[src/rtl/ssc_pkg.sv]
// Shared types and constants for the correlator readout scheduler:
// sequencer states, per-channel register offsets and record layout.
package ssc_pkg;

    typedef enum logic [2:0] {
        ST_IDLE   = 3'd0,
        ST_REQ    = 3'd1,
        ST_RD_CNT = 3'd2,
        ST_RD_LO  = 3'd3,
        ST_RD_HI  = 3'd4,
        ST_CLR    = 3'd5,
        ST_PUSH   = 3'd6
    } state_t;

    localparam logic [15:0] OFS_CNT = 16'h0000;
    localparam logic [15:0] OFS_LO  = 16'h0004;
    localparam logic [15:0] OFS_HI  = 16'h0008;
    localparam logic [15:0] OFS_CLR = 16'h000C;

    localparam int CHAN_W = 8;
    localparam int WORD_W = 32;
    localparam int REC_W  = CHAN_W + 3 * WORD_W;

    typedef struct packed {
        logic [CHAN_W-1:0] chan;
        logic [WORD_W-1:0] cnt;
        logic [WORD_W-1:0] high;
        logic [WORD_W-1:0] low;
    } rec_t;

    // All terms are 16 bits so the sum wraps modulo 2^16.
    function automatic logic [15:0] reg_addr(input logic [15:0] base, input logic [15:0] stride,
                                             input logic [15:0] chan, input logic [15:0] ofs);
        return base + chan * stride + ofs;
    endfunction

endpackage

[src/rtl/corr_readout_sched_if.sv]
// Register-bus and record-output bundle between the readout scheduler
// (master) and the host side (slave).
interface corr_readout_sched_if;

    logic                          bus_req;
    logic                          bus_gnt;
    logic [31:0]                   addr;
    logic                          read;
    logic                          write;
    logic [ssc_pkg::WORD_W-1:0]    wdata;
    logic [ssc_pkg::WORD_W-1:0]    rdata;
    logic                          rec_valid;
    logic                          rec_ready;
    logic [ssc_pkg::REC_W-1:0]     rec_data;

    modport master (
        output bus_req, addr, read, write, wdata, rec_valid, rec_data,
        input  bus_gnt, rdata, rec_ready
    );

    modport slave (
        input  bus_req, addr, read, write, wdata, rec_valid, rec_data,
        output bus_gnt, rdata, rec_ready
    );

endinterface

[src/rtl/rr_pick.sv]
// Combinational round-robin picker: first requester after 'last',
// wrapping at NCH, returned as one-hot grant and index.
module rr_pick #(
    parameter int NCH = 10,
    parameter int IW  = 4
) (
    input  logic [NCH-1:0] req,
    input  logic [IW-1:0]  last,
    output logic [NCH-1:0] gnt,
    output logic [IW-1:0]  idx
);

    // Scan last+1 .. last+NCH; the first hit masks all later candidates
    always_comb begin
        int   k;
        logic hit;
        logic take;
        gnt  = '0;
        idx  = '0;
        hit  = 1'b0;
        take = 1'b0;
        k    = 0;
        for (int i = 1; i <= NCH; i++) begin
            k             = (int'(last) + i) % NCH;
            take          = req[IW'(k)] & ~hit;
            gnt[IW'(k)]   = take;
            idx           = take ? IW'(k) : idx;
            hit           = hit | take;
        end
    end

endmodule

[src/rtl/corr_readout_sched.sv]
// Correlator readout scheduler: latches per-channel correlation events, then
// reads count/low/high over the shared bus, clears the count and emits a record.
module corr_readout_sched
    import ssc_pkg::*;
#(
    parameter int          NCH       = 10,
    parameter logic [15:0] CORR_BASE = 16'h0690,
    parameter logic [15:0] CH_STRIDE = 16'h0010
) (
    input  logic                 clk,
    input  logic                 rst,
    input  logic                 en,
    input  logic [NCH-1:0]       cseen,
    corr_readout_sched_if.master bus,
    output logic [7:0]           ovf_cnt
);

    localparam int IW = (NCH > 1) ? $clog2(NCH) : 1;

    state_t            state_r, state_s;
    logic [IW-1:0]     chan_r, chan_s, last_r, pick_idx_s;
    logic [NCH-1:0]    pend_r, prev_r, rise_s, clr_mask_s, pick_gnt_s;
    logic [WORD_W-1:0] cnt_r, lo_r, hi_r;
    logic [7:0]        ovf_r;
    logic              ovf_inc_s;
    logic              bus_req_r, read_r, write_r, rec_valid_r;
    logic              bus_req_s, read_s, write_s, rec_valid_s;
    logic [15:0]       addr_r, addr_s;
    rec_t              rec_r, rec_s;

    rr_pick #(.NCH(NCH), .IW(IW)) u_pick (
        .req  (pend_r),
        .last (last_r),
        .gnt  (pick_gnt_s),
        .idx  (pick_idx_s)
    );

    // Edge detect; a pending bit is released only when its clear write is granted
    always_comb begin
        rise_s     = cseen & ~prev_r;
        clr_mask_s = '0;
        if (state_r == ST_CLR && bus.bus_gnt) begin
            clr_mask_s = NCH'(1) << chan_r;
        end else begin
            clr_mask_s = '0;
        end
        ovf_inc_s = |(rise_s & pend_r & ~clr_mask_s);
    end

    // Sequencer next state; any grant loss mid-sequence restarts from the count read
    always_comb begin
        state_s = state_r;
        chan_s  = chan_r;
        case (state_r)
            ST_IDLE: begin
                if (en && (|pick_gnt_s)) begin
                    state_s = ST_REQ;
                    chan_s  = pick_idx_s;
                end else begin
                    state_s = ST_IDLE;
                end
            end
            ST_REQ:    state_s = bus.bus_gnt ? ST_RD_CNT : ST_REQ;
            ST_RD_CNT: state_s = bus.bus_gnt ? ST_RD_LO  : ST_REQ;
            ST_RD_LO:  state_s = bus.bus_gnt ? ST_RD_HI  : ST_REQ;
            ST_RD_HI:  state_s = bus.bus_gnt ? ST_CLR    : ST_REQ;
            ST_CLR:    state_s = bus.bus_gnt ? ST_PUSH   : ST_REQ;
            ST_PUSH:   state_s = bus.rec_ready ? ST_IDLE : ST_PUSH;
            default:   state_s = ST_IDLE;
        endcase
    end

    // Output decode from the next state so every bus output leaves a flop
    always_comb begin
        bus_req_s   = 1'b0;
        read_s      = 1'b0;
        write_s     = 1'b0;
        rec_valid_s = 1'b0;
        addr_s      = 16'h0000;
        rec_s       = '0;
        case (state_s)
            ST_REQ: bus_req_s = 1'b1;
            ST_RD_CNT: begin
                bus_req_s = 1'b1;
                read_s    = 1'b1;
                addr_s    = reg_addr(CORR_BASE, CH_STRIDE, 16'(chan_s), OFS_CNT);
            end
            ST_RD_LO: begin
                bus_req_s = 1'b1;
                read_s    = 1'b1;
                addr_s    = reg_addr(CORR_BASE, CH_STRIDE, 16'(chan_s), OFS_LO);
            end
            ST_RD_HI: begin
                bus_req_s = 1'b1;
                read_s    = 1'b1;
                addr_s    = reg_addr(CORR_BASE, CH_STRIDE, 16'(chan_s), OFS_HI);
            end
            ST_CLR: begin
                bus_req_s = 1'b1;
                write_s   = 1'b1;
                addr_s    = reg_addr(CORR_BASE, CH_STRIDE, 16'(chan_s), OFS_CLR);
            end
            ST_PUSH: begin
                rec_valid_s = 1'b1;
                rec_s       = '{chan: CHAN_W'(chan_s), cnt: cnt_r, high: hi_r, low: lo_r};
            end
            default: bus_req_s = 1'b0;
        endcase
    end

    // Sequencer, pending/overflow bookkeeping and read-data capture
    always_ff @(posedge clk or posedge rst) begin
        if (rst) begin
            state_r <= ST_IDLE;
            chan_r  <= '0;
            last_r  <= IW'(NCH - 1);
            pend_r  <= '0;
            prev_r  <= '0;
            cnt_r   <= '0;
            lo_r    <= '0;
            hi_r    <= '0;
            ovf_r   <= 8'h00;
        end else begin
            state_r <= state_s;
            chan_r  <= chan_s;
            prev_r  <= cseen;
            pend_r  <= (pend_r & ~clr_mask_s) | rise_s;
            if (ovf_inc_s && ovf_r != 8'hFF) begin
                ovf_r <= ovf_r + 8'h01;
            end
            if (bus.bus_gnt) begin
                case (state_r)
                    ST_RD_CNT: cnt_r  <= bus.rdata;
                    ST_RD_LO:  lo_r   <= bus.rdata;
                    ST_RD_HI:  hi_r   <= bus.rdata;
                    ST_CLR:    last_r <= chan_r;
                    default:   last_r <= last_r;
                endcase
            end
        end
    end

    // Output registers
    always_ff @(posedge clk or posedge rst) begin
        if (rst) begin
            bus_req_r   <= 1'b0;
            read_r      <= 1'b0;
            write_r     <= 1'b0;
            rec_valid_r <= 1'b0;
            addr_r      <= 16'h0000;
            rec_r       <= '0;
        end else begin
            bus_req_r   <= bus_req_s;
            read_r      <= read_s;
            write_r     <= write_s;
            rec_valid_r <= rec_valid_s;
            addr_r      <= addr_s;
            rec_r       <= rec_s;
        end
    end

    assign bus.bus_req   = bus_req_r;
    assign bus.read      = read_r;
    assign bus.write     = write_r;
    assign bus.addr      = {16'h0000, addr_r};
    assign bus.wdata     = 32'h0000_0000;
    assign bus.rec_valid = rec_valid_r;
    assign bus.rec_data  = rec_r;
    assign ovf_cnt       = ovf_r;

endmodule

[src/flat_wrapper.sv]
// flat-port wrapper written by rule: the top's interface ports become plain ports
module corr_readout_sched_flat import ssc_pkg::*;
#(
    parameter int          NCH       = 10,
    parameter logic [15:0] CORR_BASE = 16'h0690,
    parameter logic [15:0] CH_STRIDE = 16'h0010
)
  (clk, rst, en, cseen, ovf_cnt, bus_bus_req, bus_addr, bus_read, bus_write, bus_wdata, bus_rec_valid, bus_rec_data, bus_bus_gnt, bus_rdata, bus_rec_ready);
  corr_readout_sched_if bus_i ();
  input  logic clk;
  input  logic rst;
  input  logic en;
  input  logic [NCH-1:0] cseen;
  output logic [7:0] ovf_cnt;
  output wire logic [$bits(bus_i.bus_req)-1:0] bus_bus_req;
  output wire logic [$bits(bus_i.addr)-1:0] bus_addr;
  output wire logic [$bits(bus_i.read)-1:0] bus_read;
  output wire logic [$bits(bus_i.write)-1:0] bus_write;
  output wire logic [$bits(bus_i.wdata)-1:0] bus_wdata;
  output wire logic [$bits(bus_i.rec_valid)-1:0] bus_rec_valid;
  output wire logic [$bits(bus_i.rec_data)-1:0] bus_rec_data;
  input wire logic [$bits(bus_i.bus_gnt)-1:0] bus_bus_gnt;
  input wire logic [$bits(bus_i.rdata)-1:0] bus_rdata;
  input wire logic [$bits(bus_i.rec_ready)-1:0] bus_rec_ready;
  assign bus_bus_req = bus_i.bus_req;
  assign bus_addr = bus_i.addr;
  assign bus_read = bus_i.read;
  assign bus_write = bus_i.write;
  assign bus_wdata = bus_i.wdata;
  assign bus_rec_valid = bus_i.rec_valid;
  assign bus_rec_data = bus_i.rec_data;
  assign bus_i.bus_gnt = bus_bus_gnt;
  assign bus_i.rdata = bus_rdata;
  assign bus_i.rec_ready = bus_rec_ready;
  corr_readout_sched #(.NCH(NCH), .CORR_BASE(CORR_BASE), .CH_STRIDE(CH_STRIDE)) u_core (.clk(clk), .rst(rst), .en(en), .cseen(cseen), .bus(bus_i), .ovf_cnt(ovf_cnt));
endmodule
[config.mk]
export PLATFORM = asap7
export DESIGN_NAME = corr_readout_sched_flat
export DESIGN_NICKNAME = d
export VERILOG_FILES = /design/src/rtl/ssc_pkg.sv /design/src/rtl/corr_readout_sched_if.sv /design/src/rtl/rr_pick.sv /design/src/rtl/corr_readout_sched.sv /design/src/flat_wrapper.sv
export SDC_FILE = /design/constraint.sdc
export NUM_CORES = 1
export LEC_CHECK = 0
export ABC_CLOCK_PERIOD_IN_PS = 2780
export BUFFER_PORTS_ARGS = -buffer_cell BUFx2_ASAP7_75t_R
export CAP_MARGIN = 40
export CORE_MARGIN = 1
export CORE_UTILIZATION = 40
export CORNER = WC
export CTS_CLUSTER_DIAMETER = 50
export DETAILED_ROUTE_END_ITERATION = 10
export GPL_TIMING_DRIVEN = 0
export MAX_ROUTING_LAYER = M5
export REMOVE_ABC_BUFFERS = 1
export SYNTH_ARGS = -nofsm -noshare
export SYNTH_HDL_FRONTEND = slang
export SYNTH_SLANG_ARGS = --single-unit
[constraint.sdc]
# times in ps, capacitances in fF
create_clock -name clk -period 2780 [get_ports clk]
set_input_delay 139 -clock clk [delete_from_list [all_inputs] [get_ports clk]]
set_output_delay 139 -clock clk [all_outputs]
set_load 1 [all_outputs]
==> key figures, run 1 <==
Timing
  – RSZ-0062 raised after global routing: false
  – Hold_ws: 19.6 ps
  – Final clock skew: 15.8 ps
  – Crit share post-route: 0.377
  – Max transition margin: 0.381
  – Setup TNS: 0 ps
  – Least-Margin Pin Slew: 198 ps
  – Final Hold Fails: 0
  – Slew Viols, Final: 0
  – Final setup fails: 0
  – Tmin final: 1048 ps
  – Setup ws final: 1732 ps
  – Max Freq: 0.954 GHz

Clocking
  – Worst-path clk slew: 23 ps
  – Post_cts resized: 0
  – Clock latency at the later pin of the worst-skew pair: 153 ps
  – Num CTS Buffers: 31
  – Post-CTS Setup Inserts: 0
  – CTS Root Cell: BUFx4
  – TritonCTS clock tree: done
  – # hold bufs at CTS: 11
  – H-tree levels: 1
  – Clock Sinks: 247
  – Max Root-Sink Buffers: 3

Synthesis
  – Synthesized area: 176 µm²
  – Seq/Total Area, Yosys: 0.532
  – Cells after synthesis: 1,181
  – Netlist cell types: 49
  – Syn. warnings: 1
  – Syn_area_per_cell: 0.149 µm²
  – Flop and latch count out of synthesis: 247
  – Async SR Flop Fraction: 1.00
  – Synth Flop Type: DFFASRHQNx1

Worst setup path
  – Worst Path Max Fanout: 14
  – Worst Setup Path Type: flip-flop to flip-flop
  – CP cell instances: INVx1, NAND2x1, AND2x2, AO32x1, OA211x2, OA211x2, OA211x2, OR4x1, OR3x1, OAI21x1, AO21x2, AND3x1, OA21x2
  – Max incr delay on CP: 134 ps
  – CP Capture Type: flip-flop
  – Critical path arrival: 1168 ps
  – CP dominant cell by count: OA211x2
  – CP required: 2900 ps
  – Crit start category: flip-flop
  – Worst path slowest cell: DFFASRHQNx1

Global route
  – First-pass GRT wire length: 5800 µm
  – GR Util All Layers: 0.109
  – Pin count of the biggest net entering global routing: 40
  – Congestion Overflow GR: 0
  – Vias in the first global route: 11,000

Routing
  – Overall routed net length: 3730 µm
  – Initial DRC count: 319
  – Via Count: 11,800
  – Wirelength per Cell: 2.07 µm
  – Vias per cell: 6.54
  – DRC: 0
  – DR pass1 iterations: 4
  – DRT antenna net count: 0

Place
  – GP Congestion: 0.652
  – Placed Cells: 1,742
  – DPL Wire Length: 2880 µm
  – Dpl ws: 1751 ps
  – Port Buffer Count: 167

Layout
  – Fin cells: 1,804
  – Most frequent cells in the layout: DFFASRHQNx1 (247), TIEHIx1 (247), BUFx2 (188)
  – Layout Utilization: 0.494
  – Final net count: 1,679
  – Fraction of layout cells with a size suffix above 1: 0.308
  – Syn-to-layout area delta: 22.2%
  – Fill cells: 2,250
  – Inserted Diodes: 0

Floorplan
  – Ports: 227
  – Die width: 23.0 µm
  – Die H: 23.0 µm
  – Num rows: 77
  – Core Area: 436 µm²
  – Die Footprint: 528 µm²
  – Initial Util: 0.404

Power and ir drop
  – Leakage: 2190 nW
  – Power per cell area: 1730 nW/µm²
  – Worst vdd ir: 530 µV

Outcome
  – Status: finished, final reports clean

Job
  – Max Cap Viol: 0

Min path
  – Hold WC Path Type: input port to flip-flop
## metal layers
layer / wire [µm] / track usage / vias to the layer above
M1: - / - / 4354
M2: 1350 / 0.184 / 6527
M3: 1800 / 0.168 / 710
M4: 393 / 0.0323 / 207
M5: 188 / 0.0275 / 0
M6: 0 / - / 0
M7: 0 / - / -
## state kept, by name, summed over array words and instances (netlist names), 4 cells and up
signal               cells
u_core.hi_r             32
u_core.bus.rec_data    100
u_core.chan_r            4
u_core.lo_r             32
u_core.cnt_r            32
u_core.pend_r           10
u_core.addr_r            8
u_core.last_r            4
u_core.prev_r           10
u_core.ovf_cnt           8
## Yosys cell counts, types with 4 or more instances
cell type	number	area share
OA211x2	10	0.0066
DFFASRHQNx1	247	0.53
AO32x1	15	0.0099
AO221x1	7	0.0058
AO22x1	5	0.0037
NOR2x1	114	0.057
BUFx3	11	0.0055
XNOR2x2	9	0.0082
AO21x1	41	0.020
INVx1	150	0.037
BUFx2	107	0.044
AO33x2	5	0.0041
AOI22x1	5	0.0041
AOI21x1	20	0.013
OR3x1	24	0.012
OR2x2	11	0.0055
OR4x1	12	0.0070
AND4x1	5	0.0029
OA21x2	125	0.072
AND3x1	27	0.013
NAND2x1	138	0.069
OAI21x1	12	0.0079
AND2x2	38	0.019
AO31x2	4	0.0053
## final timing paths
check	from	to	slack, ps	cells after the start
worst max-delay path	u_core.last_r[1]$_DFFE_PP0P_	u_core.addr_r[7]$_DFF_PP0_	1732	13
worst min register to register	u_core.hi_r[5]$_DFFE_PP0P_	u_core.bus.rec_data[37]$_DFF_PP0_	76	1
min in group asynchronous	rst	u_core.lo_r[25]$_DFFE_PP0P_	31	3
worst max register to register	u_core.last_r[1]$_DFFE_PP0P_	u_core.addr_r[7]$_DFF_PP0_	1732	13
worst min-delay path	cseen[8]	u_core.prev_r[8]$_DFF_PP0_	20	2
max in group asynchronous	rst	u_core.bus.rec_data[54]$_DFF_PP0_	2489	7
## final cells by class
type                    instances  area, µm²  area share
clock buffers                  49       7.36      0.0342
clock inverters                 2      0.175    0.000813
inverters                     151       6.68      0.0310
multi-input cells             660       66.5       0.309
flip-flops and latches        247       93.6       0.435
well taps                     154       4.49      0.0209
tie cells                     306       13.4      0.0622
repair buffers                235       23.0       0.107
## metrics by stage
| step | area [µm²] | power, mW |
|---|---|---|
| floorplan | 180 | 0.271 |
| global placement | 197 | 0.305 |
| detailed placement | 207 | 0.306 |
| CTS | 215 | 0.374 |
| global route | 215 | 0.387 |
| finish | 215 | 0.373 |
## cell families after synthesis
family,Yosys count,synth area share
XOR/XNOR,12,0.0110
adder cells (fa/ha/maj),1,0.000745
buffers and inverters,272,0.0905
other,2,0.000497
flip-flops,247,0.532
AND/OR/NAND/NOR,381,0.194
AO/OA/AOI/OAI,266,0.171
## worst max-delay path, delay by kind of cell (launching register included)
family | cells | cell delay [ps]
AOI/OAI and AO/OA | 7 | 428
buffers and inverters | 1 | 118
DFF | 1 | 134
and+or+nand+nor | 5 | 326
## power by group
part           internal (mW)  switching (mW)
registers              0.105          0.0199
logic                 0.0900          0.0885
clock network         0.0389          0.0280
No activity file was read; power rests on OpenSTA's default activity.
==> run 2, diff against run 1 <==
Settings changed: ABC_CLOCK_PERIOD_IN_PS 2780 to 900.
Clock period 2780 ps to 900 ps, I/O delays scaled along.
==> run 2 against run 1 <==
  * Total power rose to 3.2 times the previous value
  * First-iteration DRC count fell by 2.5%
  * Worst setup slack got worse by 1700 ps
  * Die area is the same
  * Combinational power grew to 3.4 times the previous value
  * Clock-buffer cell count stayed put
  * Sequential share of layout area is 3.2 points lower
  * Cell area is 7.9% higher
  * Cell count up 12%
  * Sequential power rose to 3.0 times the previous value
  * Clock power grew to 3.1 times the previous value
  * Critical endpoint unchanged
==> key figures, run 2 (synthesis gave the netlist of run 1 again) <==
Global route
  – Vias in the first global route: 12,100 (+9.6%)
  – First-pass GRT wire length: 6110 µm (+5.4%)
  – GR Util All Layers: 0.114 (+0.00490)
  – Congestion Overflow GR: 0 (unchanged)
  – Pin count of the biggest net entering global routing: 40 (unchanged)

Worst setup path
  – Crit start category: flip-flop
  – Worst Setup Path Type: flip-flop to flip-flop
  – CP required: 1021 ps (-1879 ps)
  – CP Capture Type: flip-flop
  – Critical path arrival: 1007 ps (-161 ps)
  – Reg2reg start: u_core.last_r[1]$_DFFE_PP0P_
  – CP Launch Point: u_core.last_r[1]$_DFFE_PP0P_
  – Worst Path Max Fanout: 7 (-7)

Layout
  – Max reg flops: 100 (unchanged)
  – Fraction of layout cells with a size suffix above 1: 0.396 (+0.0876)
  – Final net count: 1,900 (+13%)
  – Syn-to-layout area delta: 31.9%
  – Inserted Diodes: 0 (unchanged)
  – Commonest non-fill, non-tap cell in the layout: BUFx2
  – Most frequent cells in the layout: BUFx2 (404), DFFASRHQNx1 (247), TIEHIx1 (247)

Timing
  – Least-Margin Pin Slew: 138 ps (-60.0 ps)
  – Slew Viols, Final: 0 (unchanged)
  – Setup ws final: 13.6 ps (-1719 ps)
  – Crit share post-route: 0.985 (+0.608)
  – Hold_ws: 9.46 ps (-10.2 ps)
  – Max Freq: 1.13 GHz (+18%)
  – Tmin final: 886 ps (-161 ps)
  – Max transition margin: 0.569 (+0.188)
  – Final setup fails: 0 (unchanged)
  – Final clock skew: 16.4 ps (+0.547 ps)
  – Setup TNS: 0 ps (unchanged)
  – Final Hold Fails: 0 (unchanged)

Place
  – Dpl ws: -129 ps (-1880 ps)
  – DPL Wire Length: 2880 µm (unchanged)
  – Port Buffer Count: 167 (unchanged)
  – GP Congestion: 0.652 (unchanged)

Routing
  – Initial DRC count: 311 (-2.5%)
  – DRC: 0 (unchanged)
  – Overall routed net length: 3920 µm (+5.1%)
  – WL M4: 385 µm (-2.0%)
  – Via Count: 12,900 (+9.0%)
  – Vias per cell: 6.35 (-2.9%)
  – Wirelength per Cell: 1.94 µm (-6.4%)
  – DRT antenna net count: 0 (unchanged)
  – DR pass1 iterations: 4 (unchanged)
  – DRT M2 WL: 1430 µm (+5.8%)
  – M3 wire length: 1950 µm (+8.1%)

Floorplan
  – Num rows: 77 (unchanged)
  – Ports: 227 (unchanged)
  – Die H: 23.0 µm (unchanged)
  – Initial Util: 0.404 (unchanged)
  – Die width: 23.0 µm (unchanged)
  – Core Area: 436 µm² (unchanged)
  – Die Footprint: 528 µm² (unchanged)

Power and ir drop
  – Worst vdd ir: 1760 µV (+230%)
  – Leakage: 2430 nW (+11%)
  – Power per cell area: 5180 nW/µm² (+200%)

Clocking
  – TritonCTS clock tree: done
  – Clock Sinks: 247 (unchanged)
  – Clock latency at the later pin of the worst-skew pair: 153 ps (about the same)
  – Max Root-Sink Buffers: 3 (unchanged)
  – H-tree levels: 1 (unchanged)
  – CTS Root Cell: BUFx4
  – Num CTS Buffers: 31 (unchanged)
  – Worst-path clk slew: 23 ps (about the same)

Job
  – Max Cap Viol: 0 (unchanged)

Outcome
  – Status: finished, final reports clean

Min path
  – Hold path startpoint: bus_rdata[12]
  – Hold WC Path Type: input port to flip-flop
run 2: report_power, final:
group / leakage, nW / internal, mW / switching, mW
logic: 1720 / 0.318 / 0.293
registers: 572 / 0.325 / 0.0584
clock network: 137 / 0.120 / 0.0870
total: 2430 / 0.763 / 0.439
run 2: through the flow:
| step | instance area (µm²) | instances | power [mW] | util |
|---|---|---|---|---|
| after CTS | 229 | 1990 | 1.18 | 0.526 |
| final | 232 | 2025 | 1.20 | 0.533 |
| after floorplan | 180 | 1364 | 0.835 | - |
| after global routing | 232 | 2025 | 1.25 | 0.533 |
| after detailed placement | 207 | 1742 | 0.940 | 0.475 |
| after global placement | 197 | 1685 | 0.938 | 0.452 |
run 2: final cells by class:
| type | instances | area [µm²] |
|---|---|---|
| multi-input combinational | 660 | 66.9 |
| clock inverter | 2 | 0.175 |
| tie | 306 | 13.4 |
| tap | 154 | 4.49 |
| clock buffer | 49 | 7.36 |
| sequential | 247 | 93.6 |
| fill | 2244 | 203 |
| timing repair buffer | 456 | 39.5 |
| inverter | 151 | 6.78 |
run 2: repair_timing:
item / in CTS / in global routing
pin swaps: 4 / 14
cloned: 0 / 1
hold buffers: 181 / 16
hold endpoints to repair: 256 / 25
setup buffers: 16 / 21
setup endpoints to repair: 15 / 6
gates resized for setup: 7 / 19
run 2: worst max-delay path: stages (launching register included):
cell	delay, ps
DFFASRHQNx1	121
BUFx6f	46
BUFx12f	27
XNOR2x2	52
AND2x4	34
AOI221x1	24
AO32x1	62
OA211x2	63
OA211x2	72
OA211x2	65
OR4x1	53
OR3x1	58
OA211x2	54
AO21x2	51
AOI21x1	28
OA21x2	38
run 2: worst paths after layout:
path / to / slack (ps) / cells past startpoint
min in group asynchronous: u_core.hi_r[25]$_DFFE_PP0P_ / 15 / 6
max: u_core.addr_r[7]$_DFF_PP0_ / 14 / 15
max reg2reg: u_core.addr_r[7]$_DFF_PP0_ / 14 / 15
max in group asynchronous: u_core.lo_r[29]$_DFFE_PP0P_ / 678 / 9
min reg2reg: u_core.bus.rec_data[37]$_DFF_PP0_ / 76 / 1
min: u_core.hi_r[12]$_DFFE_PP0P_ / 9 / 5
run 2: routing by layer:
layer	vias up	share of wire	GRT usage
M1	4796	-	-
M2	7086	0.36	0.193
M3	774	0.50	0.182
M4	200	0.098	0.0287
M5	0	0.042	0.0250
M6	0	0	-
M7	-	0	-
==> run 3, diff against run 2 <==
Settings changed: MAX_ROUTING_LAYER M5 to unset.
==> run 3 against run 2 <==
  * Combinational power hardly changed
  * Sequential share of layout area stayed put
  * Register-to-register slack hardly changed
  * Die area stayed put
  * Maximum frequency hardly changed
  * Via count is 0.46% higher
  * Core utilization stayed put
  * Cell area stayed put
  * Worst setup slack worse by 0.29 ps
  * Largest power group unchanged
  * First-iteration DRC count is 0.96% higher
==> key figures, run 3 (synthesis gave the netlist of run 1 again) <==
Layout
  – Most frequent cells in the layout: BUFx2 (404), DFFASRHQNx1 (247), TIEHIx1 (247)
  – Syn-to-layout area delta: 31.9% (unchanged)
  – Max reg flops: 100 (unchanged)
  – Fraction of layout cells with a size suffix above 1: 0.396 (unchanged)
  – Layout Utilization: 0.533 (unchanged)
  – Fin cells: 2,025 (unchanged)
  – Final instance area: 232 µm² (unchanged)
  – Final net count: 1,900 (unchanged)
  – Commonest non-fill, non-tap cell in the layout: BUFx2
  – Inserted Diodes: 0 (unchanged)

Worst setup path
  – FF-to-FF path depth: 15 (unchanged)
  – Critical path arrival: 1007 ps (about the same)
  – Worst Setup Path Type: flip-flop to flip-flop
  – Worst reg2reg endpoint: u_core.addr_r[7]$_DFF_PP0_
  – CP required: 1021 ps (about the same)
  – Worst Path Max Fanout: 7 (unchanged)
  – FF-to-FF setup slack: 13 ps (about the same)
  – CP Capture Type: flip-flop
  – Critical path destination: u_core.addr_r[7]$_DFF_PP0_
  – Crit start category: flip-flop
  – Reg2reg start: u_core.last_r[1]$_DFFE_PP0P_
  – CP Launch Point: u_core.last_r[1]$_DFFE_PP0P_

Timing
  – Max transition margin: 0.574 (+0.00492)
  – Setup ws final: 13.3 ps (-0.294 ps)
  – Max Freq: 1.13 GHz (about the same)
  – Final Hold Fails: 0 (unchanged)
  – Slew Viols, Final: 0 (unchanged)
  – Crit share post-route: 0.985 (about the same)
  – Tmin final: 887 ps (+0.294 ps)
  – Final clock skew: 16.3 ps (-0.0385 ps)
  – Final setup fails: 0 (unchanged)
  – Least-Margin Pin Slew: 136 ps (-1.57 ps)

Routing
  – Via Count: 12,900 (+0.46%)
  – DR pass1 iterations: 4 (unchanged)
  – DRC: 0 (unchanged)
  – Vias per cell: 6.38 (+0.46%)
  – DRT antenna net count: 0 (unchanged)
  – Wirelength per Cell: 1.94 µm (about the same)
  – Initial DRC count: 314 (+0.96%)
  – Overall routed net length: 3930 µm (about the same)
  – WL M4: 388 µm (+0.78%)
  – M3 wire length: 1960 µm (+0.46%)
  – DRT M2 WL: 1420 µm (-0.84%)

Global route
  – M2 Use GR: 0.193 (-0.000347)
  – Layer with the highest usage: M2
  – GR Util M3: 0.182 (+0.000392)
  – GRT M4 Usage: 0.0287 (unchanged)
  – GR Util All Layers: 0.0874 (-0.0266)
  – First-pass GRT wire length: 6110 µm (about the same)
  – Vias in the first global route: 12,100 (+0.23%)
  – Pin count of the biggest net entering global routing: 40 (unchanged)
  – Congestion Overflow GR: 0 (unchanged)

Place
  – Port Buffer Count: 167 (unchanged)
  – DPL Wire Length: 2880 µm (unchanged)
  – Dpl ws: -129 ps (+0.104 ps)
  – Placed Area: 207 µm² (unchanged)
  – GP Congestion: 0.584 (-10%)
  – Placed Cells: 1,742 (unchanged)

Floorplan
  – Ports: 227 (unchanged)
  – Die Footprint: 528 µm² (unchanged)
  – Initial Util: 0.404 (unchanged)
  – Die width: 23.0 µm (unchanged)
  – Num rows: 77 (unchanged)
  – Core Area: 436 µm² (unchanged)
  – Die H: 23.0 µm (unchanged)

Power and ir drop
  – Leakage: 2430 nW (unchanged)
  – Worst vdd ir: 1760 µV (+0.22%)
  – Power per cell area: 5180 nW/µm² (about the same)

Clocking
  – H-tree levels: 1 (unchanged)
  – TritonCTS clock tree: done
  – Clock latency at the later pin of the worst-skew pair: 153 ps (about the same)
  – Num CTS Buffers: 31 (unchanged)
  – Worst-path clk slew: 23 ps (about the same)
  – Clock Sinks: 247 (unchanged)
  – Max Root-Sink Buffers: 3 (unchanged)
  – CTS Root Cell: BUFx4

Min path
  – Hold WC Path Type: input port to flip-flop

Job
  – Max Cap Viol: 0 (unchanged)

Outcome
  – Status: finished, final reports clean
[run 3: cell counts in the layout (fill, tap and decap cells not counted)]
Identical to the previous run, type by type.
[run 3: metal layers]
metal | part of all wire | up-vias
M3 | 0.50 | 785
M5 | 0.042 | 0
M2 | 0.36 | 7120
M4 | 0.099 | 214
M7 | 0 | -
M1 | - | 4796
M6 | 0 | 0
[run 3: area by class of cell]
| class | count | area (µm²) |
|---|---|---|
| clock buffers | 49 | 7.36 |
| fillers | 2244 | 203 |
| multi-input cells | 660 | 66.9 |
| repair buffers | 456 | 39.5 |
| tie cells | 306 | 13.4 |
| flip-flops and latches | 247 | 93.6 |
| inverters | 151 | 6.78 |
| clock inverters | 2 | 0.175 |
| well taps | 154 | 4.49 |
[run 3: worst min-delay path by stage]
stage / startpoint / endpoint / cells past startpoint
3_3_place_gp: cseen[1] / u_core.prev_r[1]$_DFF_PP0_ / 1
5_1_grt: bus_rdata[1] / u_core.cnt_r[1]$_DFFE_PP0P_ / 5
2_1_floorplan: cseen[0] / u_core.prev_r[0]$_DFF_PP0_ / 0
6_report: bus_rdata[12] / u_core.hi_r[12]$_DFFE_PP0P_ / 5
4_1_cts: cseen[9] / u_core.prev_r[9]$_DFF_PP0_ / 5
3_5_place_dp: cseen[1] / u_core.prev_r[1]$_DFF_PP0_ / 1
[run 3: report_power, final]
part | leakage, nW | internal, mW | switching, mW
clock network | 137 | 0.120 | 0.0870
logic | 1720 | 0.318 | 0.293
registers | 572 | 0.325 | 0.0584
total | 2430 | 0.763 | 0.438
[run 3: through the flow]
stage                     total power, mW  hold WS [ps]  setup TNS (ps)
after floorplan                     0.835          26.1          -97929
after global placement              0.938          55.9         -212806
after detailed placement            0.940          56.1           -1037
after CTS                            1.18         0.300               0
after global routing                 1.25        0.0788           -1.48
final                                1.20          10.0               0
[run 3: what timing repair did]
action | in CTS | in global routing
hold buffers | 181 | 16
cloned | 0 | 1
resized for setup | 7 | 19
endpoints found under the setup margin | 15 | 6
pin swaps | 4 | 14
endpoints found under the hold margin | 256 | 25
setup buffers | 16 | 21
[run 3: critical path, cell delays in order (launching register included)]
cell	delay [ps]
DFFASRHQNx1	121
BUFx6f	46
BUFx12f	27
XNOR2x2	53
AND2x4	35
AOI221x1	24
AO32x1	63
OA211x2	63
OA211x2	72
OA211x2	64
OR4x1	54
OR3x1	58
OA211x2	54
AO21x2	51
AOI21x1	28
OA21x2	38
